**src/rtl/led_pattern_monitor.sv**
```systemverilog
// led_pattern_monitor
// Static-region observer that decodes which behaviour the count and shift
// reconfigurable modules are running, based only on their 4-bit LED buses.
// Both buses are sampled on a prescaled tick. Each step is classified, and a
// direction is confirmed only after a run of identical legal steps. Illegal
// steps are counted so that a bad or half-loaded RM shows up.
`timescale 1ns/1ps

module led_pattern_monitor #(
    parameter int DIV_W   = 23,
    parameter int CONFIRM = 3
) (
    input  logic       clk,
    input  logic       rst_n,
    input  logic       clear,
    input  logic       hold,
    input  logic [3:0] count_in,
    input  logic [3:0] shift_in,
    output logic [1:0] count_dir,
    output logic [1:0] shift_dir,
    output logic       dir_change,
    output logic [7:0] err_count
);

    // Step classification for one tick. POS/NEG/STILL are the legal events:
    // up/down/stall on the count channel, and left/right/static on the
    // shift channel. EV_NONE covers "no classification" and the ambiguous
    // 0101/1010 shift case.
    typedef enum logic [2:0] {
        EV_NONE    = 3'd0,
        EV_POS     = 3'd1,
        EV_NEG     = 3'd2,
        EV_STILL   = 3'd3,
        EV_ILLEGAL = 3'd4
    } step_ev_t;

    // Candidate class of the confirm FSM. Its encoding equals the direction
    // output code, so a confirmed candidate is copied to the output directly.
    typedef enum logic [1:0] {
        CAND_NONE  = 2'b00,
        CAND_POS   = 2'b01,
        CAND_NEG   = 2'b10,
        CAND_STILL = 2'b11
    } cand_t;

    // Complete state of one channel's confirm FSM.
    typedef struct packed {
        cand_t      cand;
        logic [3:0] run;
        logic [1:0] dir;
    } chan_t;

    localparam logic [3:0] CONFIRM_C = 4'(CONFIRM);
    localparam chan_t      CH_RESET  = '{cand: CAND_NONE, run: 4'd0, dir: 2'b00};

    // Count channel: the step is the modulo-16 difference to the previous sample.
    function automatic step_ev_t classify_count(input logic [3:0] cur, input logic [3:0] prev);
        logic [3:0] d;
        step_ev_t   ev;
        d = cur - prev;
        case (d)
            4'd1:    ev = EV_POS;
            4'd15:   ev = EV_NEG;
            4'd0:    ev = EV_STILL;
            default: ev = EV_ILLEGAL;
        endcase
        return ev;
    endfunction

    // Shift channel: a single-position rotate in either direction. For
    // 0101/1010, left and right rotation are indistinguishable, so such a
    // step carries no direction information.
    function automatic step_ev_t classify_shift(input logic [3:0] cur, input logic [3:0] prev);
        logic [3:0] rl;
        logic [3:0] rr;
        step_ev_t   ev;
        rl = {prev[2:0], prev[3]};
        rr = {prev[0], prev[3:1]};
        if (cur == prev) begin
            ev = EV_STILL;
        end else if ((rl == rr) && (cur == rl)) begin
            ev = EV_NONE;
        end else if (cur == rl) begin
            ev = EV_POS;
        end else if (cur == rr) begin
            ev = EV_NEG;
        end else begin
            ev = EV_ILLEGAL;
        end
        return ev;
    endfunction

    // Map a legal event to the candidate class it votes for.
    function automatic cand_t ev_to_cand(input step_ev_t ev);
        cand_t c;
        case (ev)
            EV_POS:   c = CAND_POS;
            EV_NEG:   c = CAND_NEG;
            EV_STILL: c = CAND_STILL;
            default:  c = CAND_NONE;
        endcase
        return c;
    endfunction

    // One confirm-FSM step. A run of CONFIRM identical legal events
    // publishes the candidate. An illegal step drops the candidate but
    // keeps the published direction, so a glitch does not blank the status.
    function automatic chan_t confirm_step(input chan_t cur, input step_ev_t ev);
        chan_t nxt;
        nxt = cur;
        case (ev)
            EV_POS, EV_NEG, EV_STILL: begin
                if (cur.cand == ev_to_cand(ev)) begin
                    if (cur.run >= CONFIRM_C) begin
                        nxt.run = CONFIRM_C;
                    end else begin
                        nxt.run = cur.run + 4'd1;
                    end
                end else begin
                    nxt.cand = ev_to_cand(ev);
                    nxt.run  = 4'd1;
                end
                if ((nxt.run == CONFIRM_C) && (cur.dir != nxt.cand)) begin
                    nxt.dir = nxt.cand;
                end else begin
                    nxt.dir = cur.dir;
                end
            end
            EV_ILLEGAL: begin
                nxt.cand = CAND_NONE;
                nxt.run  = 4'd0;
            end
            default: begin
                nxt = cur;
            end
        endcase
        return nxt;
    endfunction

    logic [DIV_W-1:0] r_presc;
    logic [3:0]       r_prev_count;
    logic [3:0]       r_prev_shift;
    logic             r_have_prev;
    chan_t            r_count_ch;
    chan_t            r_shift_ch;
    logic             r_dir_change;
    logic [7:0]       r_err_count;

    logic             w_tick;
    logic             w_classify;
    step_ev_t         w_count_ev;
    step_ev_t         w_shift_ev;
    chan_t            w_count_ch_nxt;
    chan_t            w_shift_ch_nxt;
    logic [1:0]       w_n_illegal;
    logic [8:0]       w_err_sum;
    logic [7:0]       w_err_nxt;
    logic             w_dir_change_nxt;

    assign w_tick     = &r_presc;
    assign w_classify = w_tick && !hold && r_have_prev;

    // Classify both channels on a tick that has a valid previous sample.
    always_comb begin
        w_count_ev = EV_NONE;
        w_shift_ev = EV_NONE;
        if (w_classify) begin
            w_count_ev = classify_count(count_in, r_prev_count);
            w_shift_ev = classify_shift(shift_in, r_prev_shift);
        end else begin
            w_count_ev = EV_NONE;
            w_shift_ev = EV_NONE;
        end
    end

    // Next state of both confirm FSMs, and the direction-change flag.
    always_comb begin
        w_count_ch_nxt   = confirm_step(r_count_ch, w_count_ev);
        w_shift_ch_nxt   = confirm_step(r_shift_ch, w_shift_ev);
        w_dir_change_nxt = (w_count_ch_nxt.dir != r_count_ch.dir) ||
                           (w_shift_ch_nxt.dir != r_shift_ch.dir);
    end

    // Saturating error accumulation. Both channels can add in the same tick.
    always_comb begin
        w_n_illegal = {1'b0, (w_count_ev == EV_ILLEGAL)} + {1'b0, (w_shift_ev == EV_ILLEGAL)};
        w_err_sum   = {1'b0, r_err_count} + {7'd0, w_n_illegal};
        if (w_err_sum > 9'd255) begin
            w_err_nxt = 8'd255;
        end else begin
            w_err_nxt = w_err_sum[7:0];
        end
    end

    // Free-running prescaler. It keeps counting through hold and restarts on clear.
    always_ff @(posedge clk or negedge rst_n) begin
        if (!rst_n) begin
            r_presc <= '0;
        end else if (clear) begin
            r_presc <= '0;
        end else begin
            r_presc <= r_presc + {{(DIV_W-1){1'b0}}, 1'b1};
        end
    end

    // Previous-sample registers. hold invalidates them so that the first
    // tick after a reconfiguration only reloads them.
    always_ff @(posedge clk or negedge rst_n) begin
        if (!rst_n) begin
            r_prev_count <= 4'd0;
            r_prev_shift <= 4'd0;
            r_have_prev  <= 1'b0;
        end else if (clear) begin
            r_prev_count <= 4'd0;
            r_prev_shift <= 4'd0;
            r_have_prev  <= 1'b0;
        end else if (hold) begin
            r_have_prev  <= 1'b0;
        end else if (w_tick) begin
            r_prev_count <= count_in;
            r_prev_shift <= shift_in;
            r_have_prev  <= 1'b1;
        end else begin
            r_have_prev  <= r_have_prev;
        end
    end

    // Confirm-FSM state, error counter and direction-change pulse.
    always_ff @(posedge clk or negedge rst_n) begin
        if (!rst_n) begin
            r_count_ch   <= CH_RESET;
            r_shift_ch   <= CH_RESET;
            r_err_count  <= 8'd0;
            r_dir_change <= 1'b0;
        end else if (clear) begin
            r_count_ch   <= CH_RESET;
            r_shift_ch   <= CH_RESET;
            r_err_count  <= 8'd0;
            r_dir_change <= 1'b0;
        end else begin
            r_count_ch   <= w_count_ch_nxt;
            r_shift_ch   <= w_shift_ch_nxt;
            r_err_count  <= w_err_nxt;
            r_dir_change <= w_dir_change_nxt;
        end
    end

    assign count_dir  = r_count_ch.dir;
    assign shift_dir  = r_shift_ch.dir;
    assign dir_change = r_dir_change;
    assign err_count  = r_err_count;

endmodule
```
**config.mk**
```make
export PLATFORM = asap7
export DESIGN_NAME = led_pattern_monitor
export DESIGN_NICKNAME = d
export VERILOG_FILES = /design/src/rtl/led_pattern_monitor.sv
export SDC_FILE = /design/constraint.sdc
export NUM_CORES = 1
export LEC_CHECK = 0
export BUFFER_PORTS_ARGS = -buffer_cell BUFx2_ASAP7_75t_R
export CAP_MARGIN = 20
export CORE_MARGIN = 1
export CORE_UTILIZATION = 40
export CORNER = TC
export CTS_CLUSTER_DIAMETER = 5
export DETAILED_ROUTE_END_ITERATION = 10
export GPL_TIMING_DRIVEN = 1
export HOLD_SLACK_MARGIN = 12.0
export PLACE_DENSITY = 0.73
export SLEW_MARGIN = 20
export SYNTH_ARGS = -nofsm -noshare
export SYNTH_HDL_FRONTEND = slang
export SYNTH_SLANG_ARGS = --single-unit
export TNS_END_PERCENT = 30
```
**constraint.sdc**
```tcl
# times in ps, capacitances in fF
create_clock -name clk -period 490 [get_ports clk]
set_input_delay 24.5 -clock clk [delete_from_list [all_inputs] [get_ports clk]]
set_output_delay 24.5 -clock clk [all_outputs]
set_load 10 [all_outputs]
```
==> run_results.csv, run 1 <==
group,metric,value,unit
status,run_status,"completed",
sta,setup_slack,12.83,ps
critical_path,reg2reg_from,"r_prev_count[0]$_DFFE_PN0P_",
routing,drt_first_pass_iters,3,
layout,multiInputGateArea,23.94,um^2
layout,layout-drive-gt1-share,0.3659,
sta,fin_crit,477.2,ps
yosys,synth_cells,303,
placement,place_congestion,0.5454,
pwr,ir_drop,1.336,mV
routing,topRoutingLayerUsed,"M5",
sta,rsz0062_at_grt,"yes",
grt,first_global_vias,3075,
routing,wl_m2,293,um
min_path,hold_depth,3,
critical_path,critical_path_class,"flop to flop",
pwr,powerDensity,2941,mW/mm^2
floorplanning,core,112.0,um^2
grt,gr-usage-all-layers,0.06003,
critical_path,critical_path.most_common_cell,"OR2x2",
placement,io_buffers,24,
floorplanning,start_util,0.4092,
sta,post-route-period-util,0.9738,
grt,grt_pass1_wl,1.340,mm
clocking,cts_tree,"built",
pwr,p_leak,41.47,nW
critical_path,cp-start-kind,"flop",
critical_path,r2r-end,"err_count[7]$_DFF_PN0_",
critical_path,startpoint,"r_prev_count[0]$_DFFE_PN0P_",
critical_path,cp.required,533,ps
routing,detail-route-antenna-nets,0,
routing,dr_wl_m3,404,um
clocking,cts_max_path_buffers,2,
clocking,clock_sinks,53,
critical_path,path_buf_inv,2,
yosys,ys_types,30,
yosys,ys_seq_area_frac,0.4383,
clocking,clk-insertion-delay-late,59,ps
sta,fmax,2096,MHz
critical_path,cp_max_fo,5,
sta,tightest_slew,97.36,ps
routing,num_vias,3152,
critical_path,r2r_slack,13,ps
routing,drc,0,
sta,hold_viol,0,
yosys,yosys_register_bits,53,
yosys,netlist_area,45.84,um^2
sta,skew,4.457,ps
sta,setup_viol,0,
critical_path,cp_slowest_stage_delay,65,ps
grt,grt_overflow,0,
floorplanning,die-area,161.4,um^2
critical_path,reg2reg_depth,15,
layout,layout.nets,423,
placement,dp_hpwl,555.8,um
floorplanning,die_h,12.71,um
layout,antenna_cells,0,
floorplanning,fp-row-count,39,
routing,wl_per_cell,1.568,um
min_path,hold_end,"r_prev_shift[0]$_DFFE_PN0P_",
routing,drt_iter0_markers,49,
sta,setup_tns,0,ps
sta,drv_slew,0,
yosys,yosys_warnings,1,
min_path,hold_start,"shift_in[0]",
sta,maxSlewHeadroom,0.6957,
critical_path,path_cells,"OR2x2 -> FAx1 -> XNOR2x2 -> XNOR2x2 -> AND2x4 -> NAND2x2 -> AND3x4 -> FAx1 -> OR3x1 -> OR2x2 -> OR3x1 -> BUFx3 -> OR2x2 -> INVx1 -> OA21x2",
routing,drt_wl_total,765,um
clocking,clkTransAtPathRegs,30,ps
layout,syn_to_final_growth,21.31,%
floorplanning,pin_count,25,
layout,regArea,20.09,um^2
clocking,numCtsBuffers,5,
clocking,htreeDepth,2,
placement,dp_slack,13.35,ps
clocking,clockRootBuffer,"BUFx4",
critical_path,crit_slowest_cell,"DFFASRHQNx1",
min_path,hold_path_class,"primary input to flop",
layout,final_cell_mix,"DFFASRHQNx1, TIEHIx1, BUFx2",
routing,dr_wl_m4,47,um
layout,fillCellCount,600,
critical_path,crit_family,"simple AND/OR/NAND/NOR gates",
floorplanning,die_x,12.71,um
critical_path,endpoint_kind,"flop",
pwr,power,0.0001635,W
job,cap_violations,0,
grt,grt_max_degree,54,
routing,vias_per_cell,6.459,
yosys,syn_area_per_cell,0.1513,um^2
critical_path,cp.arrival,520,ps
## sequential cells by signal, summed over array words and instances, names as in the netlist
register,count
r_have_prev,1
r_prev_shift,4
r_presc,23
err_count,8
r_prev_count,4
count_dir,2
dir_change,1
shift_dir,2
r_shift_ch,4
r_count_ch,4
## cell families (layout without fill, tap and decap cells)
family	after synthesis	in the layout	synth area share
AO/OA/AOI/OAI	64	64	0.1692
XOR/XNOR	31	31	0.1085
adder cells (fa/ha/maj)	2	2	0.008906
buffers and inverters	39	94	0.04707
flip-flops	53	53	0.4383
other	1	53	0.0009542
AND/OR/NAND/NOR	113	113	0.2271
## where the power goes
group	internal [W]	switching, W	leakage, nW
clock network	0.0000273	0.0000411	1.01
logic	0.0000105	0.0000144	33.0
registers	0.0000697	0.000000427	7.46
## how the worst max path moves through the flow
stage,end,slack [ps],cells past startpoint
3_3_place_gp,err_count[0]$_DFF_PN0_,20,13
5_1_grt,err_count[7]$_DFF_PN0_,-3,15
4_1_cts,err_count[1]$_DFF_PN0_,12,13
2_1_floorplan,err_count[0]$_DFF_PN0_,-20,14
6_report,err_count[7]$_DFF_PN0_,13,15
3_5_place_dp,err_count[1]$_DFF_PN0_,13,13
## area by class of cell
| class | count | area share |
|---|---|---|
| multi-input combinational | 210 | 0.4305 |
| sequential | 53 | 0.3613 |
| timing repair buffer | 60 | 0.08993 |
| tie | 53 | 0.04169 |
| tap | 78 | 0.04090 |
| inverter | 26 | 0.02045 |
| clock buffer | 6 | 0.01232 |
| clock inverter | 2 | 0.002884 |
## worst register-to-register path: stages (launching register included)
cell         delay, ps
DFFASRHQNx1         65
OR2x2               30
FAx1                23
XNOR2x2             41
XNOR2x2             32
AND2x4              26
NAND2x2             18
AND3x4              33
FAx1                21
OR3x1               36
OR2x2               29
OR3x1               32
BUFx3               23
OR2x2               24
INVx1                9
OA21x2              20
## layer usage
metal | vias up | GRT usage
M3 | 139 | 0.1317
M7 | - | 0
M6 | 0 | 0
M1 | 1194 | -
M4 | 19 | 0.01147
M5 | 0 | 0.01664
M2 | 1800 | 0.1317
## through the flow
step	cell area, um^2	cells	hold slack (ps)	util
finish	55.61	488	16.78	0.4964
global route	55.61	488	15.05	0.4964
CTS	54.75	482	14.22	0.4887
detailed placement	52.81	459	42.86	0.4714
global placement	52.81	459	42.84	0.4714
floorplan	48.51	355	3.337	-
## synthesized netlist by cell type (all sizes together)
library cell | n | share of area
AND2 | 11 | 0.021
AND3 | 21 | 0.040
AND4 | 9 | 0.020
AO21 | 12 | 0.023
AO211 | 2 | 0.010
AO32 | 1 | 0.0025
AOI21 | 8 | 0.020
AOI211 | 7 | 0.027
AOI22 | 1 | 0.0032
AOI221 | 1 | 0.0045
BUF | 13 | 0.022
DFFASRHQN | 53 | 0.44
FA | 2 | 0.0089
INV | 26 | 0.025
NAND2 | 30 | 0.057
NAND3 | 2 | 0.0070
NOR2 | 4 | 0.0076
NOR3 | 1 | 0.0035
OA21 | 8 | 0.018
OA211 | 15 | 0.038
OAI21 | 9 | 0.023
OR2 | 9 | 0.017
OR3 | 16 | 0.031
OR4 | 9 | 0.020
OR5 | 1 | 0.0025
TIEHI | 1 | 0.00095
XNOR2 | 19 | 0.066
XOR2 | 12 | 0.042
## repair_timing
action,CTS,global route
endpoints found under the setup margin,0,7
hold buffers,15,4
endpoints found under the hold margin,17,36
gates resized for setup,0,1
setup buffers,0,0
Note: power is estimated with default switching activity, not from simulation.
==> run 2: changes to the inputs <==
--- a/config.mk
+++ b/config.mk
@@ -5,16 +5,16 @@
 export SDC_FILE = /design/constraint.sdc
 export NUM_CORES = 1
 export LEC_CHECK = 0
-export BUFFER_PORTS_ARGS = -buffer_cell BUFx2_ASAP7_75t_R
 export CAP_MARGIN = 20
 export CORE_MARGIN = 1
 export CORE_UTILIZATION = 40
 export CORNER = TC
 export CTS_CLUSTER_DIAMETER = 5
 export DETAILED_ROUTE_END_ITERATION = 10
+export DONT_BUFFER_PORTS = 1
 export GPL_TIMING_DRIVEN = 1
 export HOLD_SLACK_MARGIN = 12.0
-export PLACE_DENSITY = 0.73
+export PLACE_DENSITY = 0.71
 export SLEW_MARGIN = 20
 export SYNTH_ARGS = -nofsm -noshare
 export SYNTH_HDL_FRONTEND = slang
==> run_results.csv, run 2 (synthesis results as in run 1) <==
group,metric,value,unit
sta,maxSlewHeadroom,0.6373,
status,run_status,"completed",
grt,grt_util_m4,0.01318,
floorplanning,die-area,161.4,um^2
clocking,cts_tree,"built",
floorplanning,die_h,12.71,um
placement,dp_hpwl,581.7,um
job,cap_violations,0,
clocking,clock_sinks,53,
critical_path,reg2reg_from,"r_prev_count[0]$_DFFE_PN0P_",
clocking,cts_max_path_buffers,2,
routing,drt_wl_total,804,um
min_path,hold_path_class,"primary input to flop",
grt,grt_overflow,0,
floorplanning,fp-row-count,39,
routing,drt_first_pass_iters,3,
sta,fmax,2112,MHz
pwr,power,0.0001646,W
critical_path,cp-start-kind,"flop",
floorplanning,pin_count,25,
sta,setup_tns,0,ps
pwr,p_leak,41.15,nW
critical_path,endpoint_kind,"flop",
layout,final_cell_mix,"DFFASRHQNx1, TIEHIx1, BUFx2",
layout,layout.nets,419,
critical_path,critical_path_class,"flop to flop",
placement,place_congestion,0.5239,
routing,num_vias,3154,
routing,drc,0,
clocking,cts_setup_buffers,0,
sta,tightest_slew,116.0,ps
layout,layout-drive-gt1-share,0.3571,
placement,io_buffers,0,
critical_path,reg2reg_depth,13,
pwr,ir_drop,1.439,mV
layout,finalInstanceArea,55.49,um^2
sta,post-route-period-util,0.9662,
grt,grt_max_degree,54,
critical_path,cp.arrival,514,ps
critical_path,r2r_slack,17,ps
critical_path,cp.required,531,ps
clocking,clk-insertion-delay-late,59,ps
grt,use_m2,0.1455,
grt,gr-usage-m3,0.1328,
min_path,hold_depth,4,
clocking,clkTransAtPathRegs,30,ps
grt,gr-usage-all-layers,0.06297,
clocking,htreeDepth,2,
sta,rsz0062_at_grt,"no",
floorplanning,die_x,12.71,um
layout,largest_reg_flops,23,
floorplanning,core,112.0,um^2
pwr,powerDensity,2966,mW/mm^2
sta,setup_viol,0,
placement,post_dp_cell_area,51.35,um^2
sta,setup_slack,16.55,ps
clocking,numCtsBuffers,5,
critical_path,cp_max_fo,6,
sta,drv_slew,0,
placement,dp_slack,17.77,ps
min_path,hold_end,"err_count[2]$_DFF_PN0_",
layout,regArea,20.09,um^2
floorplanning,start_util,0.4092,
layout,antenna_cells,0,
layout,syn_to_final_growth,21.05,%
sta,fin_crit,473.4,ps
grt,grt_pass1_wl,1.385,mm
routing,wl_per_cell,1.661,um
layout,multiInputGateArea,23.93,um^2
sta,skew,4.326,ps
routing,vias_per_cell,6.517,
sta,hold_viol,0,
grt,busiest_layer,"M2",
grt,first_global_vias,3019,
layout,finish.utilization,0.4954,
clocking,clockRootBuffer,"BUFx4",
layout,regMostFlops,"r_presc",
layout,fillCellCount,555,
routing,drt_iter0_markers,100,
min_path,hold_start,"clear",
routing,detail-route-antenna-nets,0,
critical_path,r2r-end,"err_count[1]$_DFF_PN0_",
-- run 2: cell types whose count changed in the layout (fill, tap and decap cells not counted), sizes merged --
cell,before,now
BUF,66,62
-- run 2: how the worst max path moves through the flow --
| stage | startpoint | end | depth (start not counted) |
|---|---|---|---|
| 2_1_floorplan | r_prev_count[0]$_DFFE_PN0P_ | err_count[0]$_DFF_PN0_ | 14 |
| 3_3_place_gp | r_prev_count[0]$_DFFE_PN0P_ | err_count[0]$_DFF_PN0_ | 13 |
| 3_5_place_dp | r_prev_count[0]$_DFFE_PN0P_ | err_count[1]$_DFF_PN0_ | 13 |
| 4_1_cts | r_prev_count[0]$_DFFE_PN0P_ | err_count[1]$_DFF_PN0_ | 13 |
| 5_1_grt | r_prev_count[0]$_DFFE_PN0P_ | err_count[1]$_DFF_PN0_ | 13 |
| 6_report | r_prev_count[0]$_DFFE_PN0P_ | err_count[1]$_DFF_PN0_ | 13 |
-- run 2: area by class of cell --
| cell class | instances | area share |
|---|---|---|
| Inverter | 26 | 0.02049 |
| Sequential cell | 53 | 0.3621 |
| Clock buffer | 6 | 0.01287 |
| Timing Repair Buffer | 56 | 0.08802 |
| Tie cell | 53 | 0.04178 |
| Multi-Input combinational cell | 210 | 0.4312 |
| Clock inverter | 2 | 0.002627 |
| Tap cell | 78 | 0.04099 |
-- run 2: repair_timing --
action	in CTS	in global routing
hold buffers	33	4
gates resized for setup	0	0
hold endpoints to repair	78	53
-- run 2: worst max-delay path, cell delays in order, from the launching register on --
cell         delay, ps
DFFASRHQNx1         65
OR2x2               30
FAx1                23
XNOR2x2             41
XNOR2x2             31
AND2x4              25
NAND2x2             12
AND3x4              31
FAx1                21
OR3x1               39
OR2x2               26
OR3x1               32
OR3x1               55
AOI21x1             21
-- run 2: routing by layer --
layer | routed length, um | vias to the layer above
M5 | 19 | 0
M2 | 308 | 1817
M4 | 51 | 17
M7 | 0 | -
M3 | 425 | 134
M1 | - | 1186
M6 | 0 | 0
-- run 2: per-stage QoR --
step / hold slack [ps] / instances
4_1_cts: 13.51 / 478
6_report: 19.53 / 484
3_5_place_dp: 4.715 / 437
2_1_floorplan: 3.337 / 355
3_3_place_gp: 5.023 / 435
5_1_grt: 20.04 / 484
-- run 2: power breakdown --
| group | switching, W | internal (W) |
|---|---|---|
| logic | 0.0000129 | 0.0000110 |
| clock network | 0.0000415 | 0.0000289 |
| registers | 0.000000648 | 0.0000697 |
| total | 0.0000550 | 0.000110 |
==> run 3: changes to the inputs <==
--- a/config.mk
+++ b/config.mk
@@ -7,14 +7,15 @@
 export LEC_CHECK = 0
 export CAP_MARGIN = 20
 export CORE_MARGIN = 1
-export CORE_UTILIZATION = 40
+export CORE_UTILIZATION = 30
 export CORNER = TC
-export CTS_CLUSTER_DIAMETER = 5
+export CTS_CLUSTER_DIAMETER = 25
+export CTS_CLUSTER_SIZE = 24
 export DETAILED_ROUTE_END_ITERATION = 10
 export DONT_BUFFER_PORTS = 1
 export GPL_TIMING_DRIVEN = 1
 export HOLD_SLACK_MARGIN = 12.0
-export PLACE_DENSITY = 0.71
+export PLACE_DENSITY = 0.6
 export SLEW_MARGIN = 20
 export SYNTH_ARGS = -nofsm -noshare
 export SYNTH_HDL_FRONTEND = slang
==> run_results.csv, run 3 (synthesis results as in run 1) <==
group,metric,value,unit
status,run_status,"completed",
routing,drt_iter0_markers,63,
floorplanning,die_h,14.36,um
pwr,p_leak,41.36,nW
layout,syn_to_final_growth,21.72,%
routing,wl_per_cell,1.671,um
sta,hold_viol,0,
routing,detail-route-antenna-nets,0,
grt,grt_overflow,0,
sta,fin_crit,474.1,ps
clocking,htreeDepth,2,
sta,rsz0062_at_grt,"no",
layout,layout-drive-gt1-share,0.3580,
grt,grt_max_degree,54,
routing,wl_m2,343,um
layout,layout.nets,418,
sta,setup_viol,0,
pwr,ir_drop,1.429,mV
placement,place_congestion,0.5109,
floorplanning,core,149.6,um^2
routing,dr_wl_m3,409,um
critical_path,crit_family,"simple AND/OR/NAND/NOR gates",
clocking,clk-insertion-delay-late,60,ps
routing,drt_wl_total,827,um
critical_path,path_buf_inv,2,
clocking,clockRootBuffer,"BUFx4",
clocking,clock_sinks,53,
layout,largest_reg_flops,23,
clocking,cts_setup_buffers,0,
job,cap_violations,0,
routing,dr_wl_m4,56,um
routing,vias_per_cell,6.277,
critical_path,crit_slowest_cell,"DFFASRHQNx1",
floorplanning,die-area,206.2,um^2
grt,gr-usage-all-layers,0.04957,
floorplanning,pin_count,25,
sta,setup_tns,0,ps
clocking,numCtsBuffers,5,
sta,tightest_slew,133.5,ps
critical_path,critical_path_class,"flop to flop",
floorplanning,start_util,0.3064,
pwr,powerDensity,3076,mW/mm^2
critical_path,cp_slowest_stage_delay,64,ps
critical_path,endpoint_kind,"flop",
layout,antenna_cells,0,
sta,drv_slew,0,
sta,maxSlewHeadroom,0.5827,
routing,drc,0,
routing,drt_first_pass_iters,3,
critical_path,cp_max_fo,5,
layout,regMostFlops,"r_presc",
layout,final_cell_mix,"DFFASRHQNx1, TIEHIx1, BUFx2",
sta,skew,4.612,ps
clocking,cts_tree,"built",
placement,io_buffers,0,
clocking,clkTransAtPathRegs,31,ps
floorplanning,die_x,14.36,um
min_path,hold_path_class,"primary input to flop",
placement,dp_hpwl,582.3,um
routing,num_vias,3107,
grt,first_global_vias,2924,
floorplanning,fp-row-count,45,
grt,grt_pass1_wl,1.346,mm
critical_path,cp-start-kind,"flop",
critical_path,cp.arrival,518,ps
pwr,power,0.0001716,W
clocking,cts_max_path_buffers,2,
sta,fmax,2109,MHz
critical_path,critical_path.most_common_cell,"OR2x2",
placement,numPlacedInstances,449,
critical_path,cp.required,534,ps
sta,post-route-period-util,0.9676,
critical_path,path_cells,"OR2x2 -> FAx1 -> XNOR2x2 -> XNOR2x2 -> AND2x4 -> NAND2x2 -> AND3x4 -> FAx1 -> OR3x1 -> OR2x2 -> OR3x1 -> BUFx3 -> OR2x2 -> INVx1 -> OA21x2",
layout,final_cells,495,
==> run 3: changes by cell type in the layout (fill, tap and decap cells not counted), sizes merged <==
cell,delta
INV,-1
==> run 3: area by class of cell <==
type / instances / area, um^2
Clock inverter: 1 / 0.1021
Tie cell: 53 / 2.318
Multi-Input combinational cell: 210 / 23.94
Fill cell: 709 / 93.79
Sequential cell: 53 / 20.09
Timing Repair Buffer: 55 / 4.695
Tap cell: 90 / 2.624
Inverter: 26 / 1.137
Clock buffer: 7 / 0.8894
==> run 3: where the power goes <==
part	switching, W	total, W	internal (W)
Clock	0.0000426	0.0000779	0.0000353
Sequential	0.000000392	0.0000701	0.0000697
Combinational	0.0000131	0.0000237	0.0000105
Total	0.0000561	0.000172	0.000115
==> run 3: path summary, 6_finish.rpt <==
path                                                to                         from  slack [ps]  depth (start not counted)
max                             err_count[7]$_DFF_PN0_  r_prev_count[0]$_DFFE_PN0P_          16                         15
min                             err_count[1]$_DFF_PN0_                        clear          15                          3
max reg2reg                     err_count[7]$_DFF_PN0_  r_prev_count[0]$_DFFE_PN0P_          16                         15
min reg2reg                  r_shift_ch[2]$_DFFE_PN0P_    r_shift_ch[2]$_DFFE_PN0P_          65                          1
max in group asynchronous  r_prev_count[0]$_DFFE_PN0P_                        rst_n         436                          5
min in group asynchronous    r_count_ch[6]$_DFFE_PN0P_                        rst_n          25                          5
==> run 3: worst register-to-register path, stage delays in order, from the launching register on <==
cell,delay [ps]
DFFASRHQNx1,64
OR2x2,30
FAx1,24
XNOR2x2,41
XNOR2x2,32
AND2x4,26
NAND2x2,14
AND3x4,31
FAx1,21
OR3x1,39
OR2x2,29
OR3x1,32
BUFx3,23
OR2x2,24
INVx1,9
OA21x2,20
==> run 3: timing repair <==
action | CTS | global route
endpoints found under the hold margin | 75 | 9
gates resized for setup | 0 | 1
setup endpoints to repair | 0 | 1
hold buffers | 33 | 3
==> run 3: layer usage <==
metal  track usage  part of all wire  up-vias
M1               -                 -     1185
M5         0.01269             0.021        0
M4         0.01427             0.068       19
M2          0.1151              0.41     1794
M6               0                 0        0
M7               0                 0        -
M3         0.09883              0.49      109
==> run 3: metrics by stage <==
step | setup slack, ps | cell area, um^2 | hold slack (ps) | util
global route | 1.567 | 55.80 | 17.00 | 0.3730
detailed placement | 13.48 | 51.58 | 4.869 | 0.3448
floorplan | -20.39 | 48.51 | 3.337 | -
global placement | 20.21 | 51.58 | 4.840 | 0.3448
finish | 15.88 | 55.80 | 14.51 | 0.3730
CTS | 13.93 | 54.98 | 15.43 | 0.3675
